[config.mk]
export PLATFORM = ihp-sg13g2
export DESIGN_NAME = codec_i2c_arbiter
export DESIGN_NICKNAME = d
export VERILOG_FILES = /design/src/rtl/codec_i2c_arbiter_pkg.sv /design/src/rtl/codec_i2c_arbiter.sv
export SDC_FILE = /design/constraint.sdc
export NUM_CORES = 1
export LEC_CHECK = 0
export BUFFER_PORTS_ARGS = -buffer_cell sg13g2_buf_2
export CAP_MARGIN = 25
export CORE_UTILIZATION = 47
export CTS_CLUSTER_DIAMETER = 200
export DETAILED_ROUTE_END_ITERATION = 10
export PLACE_DENSITY = 0.82
export SLEW_MARGIN = 20
export SYNTH_ARGS = -nofsm -noshare
export SYNTH_HDL_FRONTEND = slang
export SYNTH_SLANG_ARGS = --single-unit
export TNS_END_PERCENT = 30
[constraint.sdc]
create_clock -name CLK_50M -period 1.2 [get_ports CLK_50M]
set_input_delay 0.12 -clock CLK_50M [delete_from_list [all_inputs] [get_ports CLK_50M]]
set_output_delay 0.12 -clock CLK_50M [all_outputs]
set_load 0.01 [all_outputs]
[src/rtl/codec_i2c_arbiter_pkg.sv]
// Shared types and engine command encodings for the codec I2C arbiter.
// Kept separate so the config sequencer and iic_com side can agree on Start_Sig values.
package codec_i2c_arbiter_pkg;

  typedef enum logic [1:0] {
    ST_IDLE    = 2'd0,
    ST_GRANT   = 2'd1,
    ST_BUSY    = 2'd2,
    ST_RELEASE = 2'd3
  } arb_state_e;

  localparam logic [1:0] IDLE_CMD = 2'b00;
  localparam logic [1:0] WR_CMD   = 2'b01;
  localparam logic [1:0] RD_CMD   = 2'b10;

  typedef struct packed {
    logic       rw;
    logic [7:0] addr;
    logic [7:0] wdata;
  } i2c_cmd_t;

  function automatic logic [1:0] cmd_of(input logic rw);
    return rw ? RD_CMD : WR_CMD;
  endfunction

endpackage

[src/rtl/codec_i2c_arbiter.sv]
// Two-requester arbiter in front of the iic_com engine: grants one transfer at a
// time, holds the command until Done_Sig or timeout, then forces one idle cycle.
module codec_i2c_arbiter
  import codec_i2c_arbiter_pkg::*;
#(
  parameter int unsigned TIMEOUT_CYC = 250000,
  parameter bit          RR_EN       = 1'b1
) (
  input  logic       CLK_50M,
  input  logic       RST,
  input  logic       req0,
  input  logic       req1,
  input  logic       rw0,
  input  logic       rw1,
  input  logic [7:0] addr0,
  input  logic [7:0] addr1,
  input  logic [7:0] wdata0,
  input  logic [7:0] wdata1,
  output logic       done0,
  output logic       done1,
  output logic       err0,
  output logic       err1,
  output logic [7:0] rdata,
  output logic       busy,
  output logic [1:0] Start_Sig,
  output logic [7:0] Addr_Sig,
  output logic [7:0] WrData,
  input  logic       Done_Sig,
  input  logic [7:0] RdData
);

  localparam int unsigned    CNT_W    = (TIMEOUT_CYC > 1) ? $clog2(TIMEOUT_CYC) : 1;
  localparam logic [CNT_W-1:0] CNT_LAST = CNT_W'(TIMEOUT_CYC - 1);

  arb_state_e       state_q;
  logic             owner_q;
  logic             rr_next_q;
  logic             rw_q;
  logic [1:0]       start_q;
  logic [7:0]       addr_q;
  logic [7:0]       wdata_q;
  logic [7:0]       rdata_q;
  logic             done0_q;
  logic             done1_q;
  logic             err0_q;
  logic             err1_q;
  logic             busy_q;
  logic [CNT_W-1:0] cnt_q;

  logic             owner_d;
  i2c_cmd_t         cmd_d;

  // NOTE: combinational blocks assign every output first so no latch is inferred.
  always_comb begin
    owner_d = 1'b0;
    if (req0 && req1) begin
      owner_d = RR_EN ? rr_next_q : 1'b0;
    end else begin
      owner_d = !req0;
    end
    cmd_d = owner_d ? '{rw: rw1, addr: addr1, wdata: wdata1}
                    : '{rw: rw0, addr: addr0, wdata: wdata0};
  end

  // NOTE: all state lives in this one clocked block and uses non-blocking assignments.
  always_ff @(posedge CLK_50M) begin
    if (RST) begin
      state_q   <= ST_IDLE;
      owner_q   <= 1'b0;
      rr_next_q <= 1'b0;
      rw_q      <= 1'b0;
      start_q   <= IDLE_CMD;
      addr_q    <= '0;
      wdata_q   <= '0;
      rdata_q   <= '0;
      done0_q   <= 1'b0;
      done1_q   <= 1'b0;
      err0_q    <= 1'b0;
      err1_q    <= 1'b0;
      busy_q    <= 1'b0;
      cnt_q     <= '0;
    end else begin
      done0_q <= 1'b0;
      done1_q <= 1'b0;
      err0_q  <= 1'b0;
      err1_q  <= 1'b0;

      unique case (state_q)
        ST_IDLE: begin
          if (req0 || req1) begin
            state_q   <= ST_GRANT;
            owner_q   <= owner_d;
            rr_next_q <= !owner_d;
            rw_q      <= cmd_d.rw;
            addr_q    <= cmd_d.addr;
            wdata_q   <= cmd_d.wdata;
            busy_q    <= 1'b1;
          end
        end

        ST_GRANT: begin
          cnt_q   <= '0;
          start_q <= cmd_of(rw_q);
          state_q <= ST_BUSY;
        end

        ST_BUSY: begin
          // Done_Sig is tested first so it wins over a same-cycle timeout.
          if (Done_Sig) begin
            start_q <= IDLE_CMD;
            rdata_q <= RdData;
            done0_q <= !owner_q;
            done1_q <= owner_q;
            state_q <= ST_RELEASE;
          end else if (cnt_q == CNT_LAST) begin
            start_q <= IDLE_CMD;
            done0_q <= !owner_q;
            done1_q <= owner_q;
            err0_q  <= !owner_q;
            err1_q  <= owner_q;
            state_q <= ST_RELEASE;
          end else begin
            cnt_q <= cnt_q + 1'b1;
          end
        end

        ST_RELEASE: begin
          busy_q  <= 1'b0;
          state_q <= ST_IDLE;
        end

        default: state_q <= ST_IDLE;
      endcase
    end
  end

  assign done0     = done0_q;
  assign done1     = done1_q;
  assign err0      = err0_q;
  assign err1      = err1_q;
  assign rdata     = rdata_q;
  assign busy      = busy_q;
  assign Start_Sig = start_q;
  assign Addr_Sig  = addr_q;
  assign WrData    = wdata_q;

endmodule
==> results of run 1 <==
==> cell usage after synthesis (all sizes together) <==
library cell   n
and3           2
a221oi         1
or2            2
xnor2          2
and4           2
nor3           6
or4            1
dfrbpq        54
o21ai          9
nand2b         4
inv            6
and2           4
tiehi          1
nor2          23
nand3          5
or3            5
nand2         42
xor2           8
a21oi         36
nor2b          6
buf           13
mux2           1
nor4           6
a22oi         18
nand3b         1
nand4          8
==> layout make-up <==
| class | count | area, um^2 | share of cell area |
|---|---|---|---|
| Clock buffer | 9 | 130.6 | 0.02126 |
| Multi-Input combinational cell | 192 | 1880 | 0.3059 |
| Tie cell | 54 | 391.9 | 0.06377 |
| Inverter | 6 | 32.66 | 0.005314 |
| Sequential cell | 54 | 2651 | 0.4314 |
| Timing Repair Buffer | 122 | 1049 | 0.1707 |
| Clock inverter | 2 | 10.89 | 0.001771 |
==> kinds of logic after synthesis <==
kind of cell	synth area share
flops	0.5718
compound gates	0.1336
buf+inv	0.02981
mux	0.003922
simple gates	0.2279
xor+xnor	0.03138
other cells	0.001569
==> per-layer routing <==
| metal | track usage | up-vias |
|---|---|---|
| Metal3 | 0.1105 | 50 |
| Metal2 | 0.1909 | 1009 |
| Metal4 | 0.001043 | 2 |
| Metal5 | 0 | - |
| Metal1 | - | 1264 |
==> metrics by stage <==
step | util | setup WS, ns | std cells | hold WS, ns | instance area [um^2]
2_1_floorplan | - | 0.03012 | 319 | 0.2258 | 5011
3_3_place_gp | 0.6305 | 0.04605 | 421 | 0.2800 | 5891
3_5_place_dp | 0.6305 | -0.05378 | 421 | 0.2911 | 5891
4_1_cts | 0.6474 | 0.01822 | 433 | 0.04355 | 6049
5_1_grt | 0.6577 | -0.04792 | 439 | 0.03206 | 6145
6_report | 0.6577 | 0.03985 | 439 | 0.05546 | 6145
==> placed cells by master (no fill, tap or decap), types with 6 or more instances in the layout <==
cell type   n
a21oi_1    36
a22oi_1    18
buf_1      32
buf_2      90
buf_4       9
dfrbpq_1   51
inv_1       8
nand2_1    41
nand4_1     8
nor2_1     21
nor2b_1     6
o21ai_1     9
tiehi      54
xor2_1      8
==> critical path, delay by kind of cell, from the launching register on <==
family | cells | cell delay [ns]
AND/OR/NAND/NOR | 5 | 0.73
buffers and inverters | 1 | 0.13
flip-flops | 1 | 0.19
==> state kept, by name, indices dropped and copies added (netlist names), 2 cells and up <==
signal / cells
rdata: 8
Start_Sig: 2
Addr_Sig: 8
WrData: 8
state_q: 2
cnt_q: 18
==> report_power, final <==
part	internal (mW)	switching (mW)	total [mW]
clock	0.282	0.371	0.654
combinational	0.175	0.229	0.403
sequential	2.54	0.0357	2.58
==> worst min-delay path by stage <==
stage                        endpoint  depth (start not counted)
final                        rdata[1]                          3
after CTS                    rdata[1]                          3
after global placement       cnt_q[3]                          2
after global routing      Addr_Sig[3]                          3
after floorplan           Addr_Sig[0]                          2
after detailed placement     rdata[4]                          2
==> what timing repair did <==
action,4_1_cts,5_1_grt
endpoints found under the setup margin,6,41
gates resized for setup,1,13
pin swaps,1,6
setup buffers,1,6
==> run metrics, run 1 <==
clock slew seen by the registers of the worst setup and hold paths=0.05 ns; Slew @ Worst Pin=0.2211 ns; CTS max path bufs=2; Horiz. Die Dim=134.2 um; Die Area=18010 um^2; Tap Cells=0; Critical Path End Type=flop; HP Class=in2reg; worst-case reg-to-reg path depth=6; share of cells above drive strength 1=0.2597; IO buf count=77; mapped cell area=4627 um^2; vias=2325; Tot Pwr=3.638 mW; min-delay src=RdData[1]; Top Ports=78; drt pass-1 iters=4; Tmin final=1.160 ns; ANT cells=0; gpl congestion=0.5591; RSZ-0062 raised after global routing=true; flops & latches, synth=54; r2r endpoint=cnt_q[17]; worst relative slew slack=0.9118; Final nets=486; H-tree depth=3; reg2reg start=cnt_q[8]; Fin Clk Skew=0.005252 ns; first-pass GRT wire length=14630 um; HPWL after DPL=7721 um; Mean Syn Cell Area=17.39 um^2; TritonCTS clock tree=done; r2r setup slk=0.04 ns; crit path capture=cnt_q[17]; number of antenna-violating nets in the routed design=0; crit path max-delay cell type=and4_1; max-slew violation count=0; placement row count=25; Routed Metal3 length=4029 um; Pwr Density=591.9 nW/um^2; Vias/cell=5.296; Synth area leaders=dfrbpq_1 57%, a21oi_1 7.1%, nand2_1 6.6%; Total GRT Usage=0.07322; GRT Residual Overflow=0; Clk Latency, worst-skew pair=0.23 ns; leakage power=229.9 nW; top routing layer in use=Metal5; post-route setup TNS=0 ns; Metal2 WL=5154 um; 1st-iter DRT viols=149; Fmax=862.0 MHz; Setup crit start=cnt_q[8]; max-fanout violation count=0; # DRC=0; Max FO, Critical Path=4; # fillers=473; routed wl Metal4=329 um; VDD IR max=5.345 mV; unique cell type count in the Yosys netlist=33; Tcrit/Tclk final=0.9668; CTS Sinks=54; Post-CTS Hold Buffers=0; root buf cell=buf_4; crit path cell chain=buf_1 > and4_1 > and4_1 > nand4_1 > and3_1 > or2_1; post-synth top area share=0.5718; Num CTS Buffers=9; worst setup path class=reg2reg; status=complete, no violations; initial antenna violation count=0; Routed wire per std cell=21.72 um; Crit path required time=1.32 ns; final hold vios=0; Ys Warns=1; Mapped Cells=266; Slowest Stage Delay on Critical Path=0.21 ns; Die Y-Extent=134.2 um; CP startpoint kind=flop; largest net degree at the start of global routing=9; Area Growth Syn to Fin=32.82%; Yosys top cell by area=dfrbpq_1; crit-path most repeated cell=and4_1; sequential area share after synthesis=0.5718; wirelength, routed=9536 um; initial core utilization=0.4951; max-cap check violation count=0; Worst EP arrival=1.28 ns; Core Area=9344 um^2; vias in the first global route=2325; endpoints failing setup=0
No activity file was read; power rests on OpenSTA's default activity.
==> inputs of run 2 (changes only) <==
--- a/config.mk
+++ b/config.mk
@@ -6,11 +6,11 @@
 export NUM_CORES = 1
 export LEC_CHECK = 0
 export BUFFER_PORTS_ARGS = -buffer_cell sg13g2_buf_2
-export CAP_MARGIN = 25
 export CORE_UTILIZATION = 47
 export CTS_CLUSTER_DIAMETER = 200
 export DETAILED_ROUTE_END_ITERATION = 10
-export PLACE_DENSITY = 0.82
+export PLACE_DENSITY = 0.86
+export SKIP_CTS_REPAIR_TIMING = 1
 export SLEW_MARGIN = 20
 export SYNTH_ARGS = -nofsm -noshare
 export SYNTH_HDL_FRONTEND = slang
==> run 2 against run 1 <==
- critical path depth decreased by 1
- critical endpoint is now cnt_q[12]
- highest routed layer is now Metal4
- flip-flop and latch count unchanged
- clock power barely moved
- maximum frequency about the same
==> run metrics, run 2 (synthesis gave the netlist of run 1 again) <==
Tmin final=1.161 ns (+0.0009085 ns); placed insts=419 (-0.48%); Final nets=480 (-1.2%); worst-case reg-to-reg path depth=5 (-1); vias in the first global route=2348 (+0.99%); Horiz. Die Dim=134.2 um (unchanged); Num CTS Buffers=9 (unchanged); Tot Pwr=3.614 mW (-0.64%); endpoints failing setup=0 (unchanged); first-pass GRT wire length=14590 um (-0.25%); HP Class=in2reg; final hold vios=0 (unchanged); wirelength, routed=9159 um (-4.0%); CTS Sinks=54 (unchanged); initial antenna violation count=0 (unchanged); commonest non-fill, non-tap cell in the layout=buf_2; r2r setup slk=0.04 ns (about the same); Largest Register=cnt_q; vias=2313 (-0.52%); reg2reg start=state_q[0]; Total GRT Usage=0.07265 (-0.0005672); Area Growth Syn to Fin=30.86%; largest net degree at the start of global routing=9 (unchanged); Die Area=18010 um^2 (unchanged); CP startpoint kind=flop; worst setup path class=reg2reg; r2r endpoint=cnt_q[12]; worst relative slew slack=0.9140 (+0.002225); # DRC=0 (unchanged); post-route setup TNS=0 ns (unchanged); Reg area=2649 um^2 (about the same); most frequent cells in the layout=83 x buf_2, 54 x tiehi, 52 x dfrbpq_1; number of antenna-violating nets in the routed design=0 (unchanged); max-slew violation count=0 (unchanged); root buf cell=buf_4; multi-input logic area=1847 um^2 (-1.7%); CTS max path bufs=2 (unchanged); Place WS=-0.03422 ns (+0.01956 ns); Tcrit/Tclk final=0.9675 (about the same); Tap Cells=0 (unchanged); min-delay src=addr0[3]; # fillers=503 (+6.3%); Crit path required time=1.31 ns (about the same); 1st-iter DRT viols=107 (-28%); GRT Residual Overflow=0 (unchanged); Slew @ Worst Pin=0.2155 ns (-0.005579 ns); ANT cells=0 (unchanged); max-cap check violation count=0 (unchanged); Metal2 WL=4949 um (-4.0%); H-tree depth=3 (unchanged); Die Y-Extent=134.2 um (unchanged); placement row count=25 (unchanged); drt pass-1 iters=6 (+2); Worst EP arrival=1.27 ns (about the same); Fin Clk Skew=0.005484 ns (+0.0002311 ns); VDD IR max=7.079 mV (+32%); share of cells above drive strength 1=0.2333 (-0.02642); leakage power=228.6 nW (-0.56%); HPWL after DPL=7503 um (-2.8%); worst hold endpoint=Addr_Sig[3]; routed wl Metal4=221 um (-33%); status=complete, no violations; max-fanout violation count=0 (unchanged); Worst Hold Depth=3 (unchanged); Core Area=9344 um^2 (unchanged); Fmax=861.3 MHz (about the same); utilization after layout=0.6480 (-0.009709); setup ws final=0.03894 ns (-0.0009085 ns); RSZ-0062 raised after global routing=true; IO buf count=77 (unchanged); gpl congestion=0.5799 (+3.7%); Max FO, Critical Path=5 (+1); Clk Latency, worst-skew pair=0.23 ns (about the same); clock slew seen by the registers of the worst setup and hold paths=0.05 ns (about the same); Top Ports=78 (unchanged); Pwr Density=596.9 nW/um^2 (+0.85%); Vias/cell=5.342 (+0.86%); Critical Path End Type=flop; Routed Metal3 length=3988 um (-1.0%); TritonCTS clock tree=done; max reg flops=18 (unchanged); Non-Filler Instances=433 (-1.4%); initial core utilization=0.4951 (unchanged); Routed wire per std cell=21.15 um (-2.6%)
## run 2: report_power, final
part           switching, mW  internal, mW  total, mW
sequential            0.0359          2.55       2.58
clock                  0.372         0.282      0.654
combinational          0.218         0.162      0.380
## run 2: worst max path at each step
stage                from        end  slack (ns)  cells past startpoint
2_1_floorplan    cnt_q[2]  cnt_q[17]        0.03                      5
3_3_place_gp     cnt_q[4]       err0       0.007                      5
3_5_place_dp     cnt_q[4]       err0       -0.03                      5
4_1_cts          cnt_q[4]       err0       -0.05                      5
5_1_grt        state_q[0]   cnt_q[2]       -0.04                      6
6_report       state_q[0]  cnt_q[12]        0.04                      5
## run 2: layer usage
| metal | part of all wire | GRT usage | vias to the layer above |
|---|---|---|---|
| Metal2 | 0.54 | 0.1890 | 1021 |
| Metal5 | 0 | 0 | - |
| Metal4 | 0.024 | 0 | 0 |
| Metal1 | - | - | 1256 |
| Metal3 | 0.44 | 0.1107 | 36 |
## run 2: worst max-delay path, stage by stage (launching register included)
cell      delay [ns]
dfrbpq_1        0.21
nand2b_2        0.16
o21ai_1         0.21
nand3_1         0.20
or3_1           0.18
a21oi_1         0.08
## run 2: cell type report
type,instances,area share
Inverter,6,0.005394
Multi-Input combinational cell,192,0.3051
Timing Repair Buffer,116,0.1639
Clock inverter,2,0.001798
Sequential cell,54,0.4375
Clock buffer,9,0.02158
Tie cell,54,0.06473
## run 2: stage by stage
| stage | hold slack [ns] | area [um^2] |
|---|---|---|
| 3_3_place_gp | 0.2873 | 5870 |
| 3_5_place_dp | 0.2900 | 5870 |
| 6_report | 0.05318 | 6055 |
| 5_1_grt | 0.02813 | 6055 |
| 4_1_cts | 0.03975 | 6011 |
| 2_1_floorplan | 0.2258 | 5011 |
==> inputs of run 3 (changes only) <==
--- a/config.mk
+++ b/config.mk
@@ -10,6 +10,7 @@
 export CTS_CLUSTER_DIAMETER = 200
 export DETAILED_ROUTE_END_ITERATION = 10
 export PLACE_DENSITY = 0.86
+export REMOVE_ABC_BUFFERS = 1
 export SKIP_CTS_REPAIR_TIMING = 1
 export SLEW_MARGIN = 20
 export SYNTH_ARGS = -nofsm -noshare
==> run 3 against run 2 <==
- non-clock buffer count rose by 5
- cell area is 2.5% higher
- clock power shrank 2%
- critical path type unchanged
- critical endpoint unchanged
- largest power group unchanged
==> run metrics, run 3 (synthesis gave the netlist of run 1 again) <==
status=complete, no violations; initial core utilization=0.4951 (unchanged); H-tree depth=3 (unchanged); Die Area=18010 um^2 (unchanged); CTS Sinks=54 (unchanged); Max FO, Critical Path=6 (+1); finished layout cell area=6207 um^2 (+2.5%); share of cells above drive strength 1=0.2671 (+0.03387); max-cap check violation count=0 (unchanged); HPWL after DPL=7621 um (+1.6%); Num CTS Buffers=9 (unchanged); largest net degree at the start of global routing=9 (unchanged); max-fanout violation count=0 (unchanged); root buf cell=buf_4; worst hold endpoint=WrData[6]; Core Area=9344 um^2 (unchanged); worst-case reg-to-reg path depth=7 (+2); placement row count=25 (unchanged); crit path cell chain=buf_8 > nand4_1 > buf_1 > nor2_2 > nand3_1 > or3_1 > a21oi_1; multi-input logic area=1900 um^2 (+2.8%); endpoints failing setup=0 (unchanged); vias=2400 (+3.8%); worst relative slew slack=0.8658 (-0.04822); CTS max path bufs=2 (unchanged); Metal2 WL=4991 um (+0.85%); Total GRT Usage=0.07333 (+0.0006806); Pwr Density=584.6 nW/um^2 (-2.1%); r2r endpoint=cnt_q[12]; Routed Metal3 length=4062 um (+1.9%); crit path buf inv count=2 (+2); ANT cells=0 (unchanged); Area Growth Syn to Fin=34.16%; # fillers=470 (-6.6%); dpl cell area=5904 um^2 (+0.59%); Horiz. Die Dim=134.2 um (unchanged); crit path max-delay cell type=dfrbpq_2; Tmin final=1.198 ns (+0.03680 ns); routed wl Metal4=408 um (+85%); initial antenna violation count=0 (unchanged); Fin Clk Skew=0.003116 ns (-0.002368 ns); Routed wire per std cell=21.61 um (+2.2%); max-slew violation count=0 (unchanged); drt pass-1 iters=4 (-2); Top Ports=78 (unchanged); final hold vios=0 (unchanged); worst-case hold slack=0.05567 ns (+0.002489 ns); Switch Pwr=0.6186 mW (-1.1%); first-pass GRT wire length=14700 um (+0.74%); Place WS=-0.01623 ns (+0.01799 ns); Slowest Stage Delay on Critical Path=0.21 ns (about the same); Tcrit/Tclk final=0.9982 (+0.03067); RSZ-0062 raised after global routing=true; P_int=3.010 mW (+0.73%); Sw Share=0.1705 (-0.002612); Clk Latency, worst-skew pair=0.23 ns (about the same); Clk pwr share=0.176 (-0.005); Fmax=834.8 MHz (-3.1%); max reg flops=18 (unchanged); Critical Path End Type=flop; CP top delay family=simple AND/OR/NAND/NOR gates; Tot Pwr=3.629 mW (+0.41%); wirelength, routed=9465 um (+3.3%); HP Class=in2reg; IO buf count=77 (unchanged); Die Y-Extent=134.2 um (unchanged); post-route setup TNS=0 ns (unchanged); Final nets=485 (+1.0%); Largest Register=cnt_q; worst setup path class=reg2reg; leakage power=226.9 nW (-0.75%); Tap Cells=0 (unchanged); placed insts=418 (-0.24%); most frequent cells in the layout=84 x buf_2, 54 x tiehi, 49 x dfrbpq_1; clock slew seen by the registers of the worst setup and hold paths=0.05 ns (about the same); sequential power share=0.712 (-0.002); reg2reg start=cnt_q[4]; utilization after layout=0.6643 (+0.01631); Non-Filler Instances=438 (+1.2%); TritonCTS clock tree=done; min-delay src=wdata0[6]; Gate power share=0.111 (+0.006); Slew @ Worst Pin=0.3364 ns (+0.1209 ns); Crit path required time=1.31 ns (about the same); vias in the first global route=2367 (+0.81%); commonest non-fill, non-tap cell in the layout=buf_2; gpl congestion=0.5727 (-1.2%); CP startpoint kind=flop; Worst Hold Depth=3 (unchanged); Reg area=2654 um^2 (+0.21%); number of antenna-violating nets in the routed design=0 (unchanged); VDD IR max=6.240 mV (-12%); # DRC=0 (unchanged); r2r setup slk=0.002 ns (-0.04 ns); Worst EP arrival=1.31 ns (+0.04 ns); GRT Residual Overflow=0 (unchanged); Vias/cell=5.479 (+2.6%); setup ws final=0.002140 ns (-0.03680 ns); 1st-iter DRT viols=151 (+41%)
run 3: worst reg2reg max path: stages, from the launching register on:
cell      delay, ns
dfrbpq_2       0.21
buf_8          0.08
nand4_1        0.16
buf_1          0.12
nor2_2         0.11
nand3_1        0.16
or3_1          0.17
a21oi_1        0.07
run 3: how the worst max path moves through the flow:
stage	startpoint	endpoint	slack, ns	depth (start not counted)
after CTS	cnt_q[8]	done0	-0.04	6
after floorplan	state_q[1]	Addr_Sig[0]	-0.14	4
after global routing	cnt_q[4]	cnt_q[12]	-0.07	7
after detailed placement	cnt_q[8]	done0	-0.02	6
final	cnt_q[4]	cnt_q[12]	0.002	7
after global placement	cnt_q[4]	done0	0.05	6
run 3: routing by layer:
metal	part of all wire	vias to the layer above	track usage
Metal1	-	1273	-
Metal2	0.53	1064	0.1904
Metal3	0.43	61	0.1095
Metal4	0.043	2	0.003390
Metal5	0.00032	-	0
run 3: layout make-up:
type / instances / area share
clock buffer: 9 / 0.02105
clock inverter: 2 / 0.001754
inverter: 6 / 0.005262
multi-input combinational: 192 / 0.3061
sequential: 54 / 0.4277
tie: 54 / 0.06314
timing repair buffer: 121 / 0.1751
run 3: power groups by stage:
stage / sequential (mW) / combinational, mW / clock, mW
2_1_floorplan: 2.63 / 0.158 / 0
3_3_place_gp: 2.61 / 0.380 / 0
3_5_place_dp: 2.62 / 0.391 / 0
4_1_cts: 2.58 / 0.393 / 0.665
5_1_grt: 2.59 / 0.450 / 0.731
6_report: 2.58 / 0.405 / 0.640
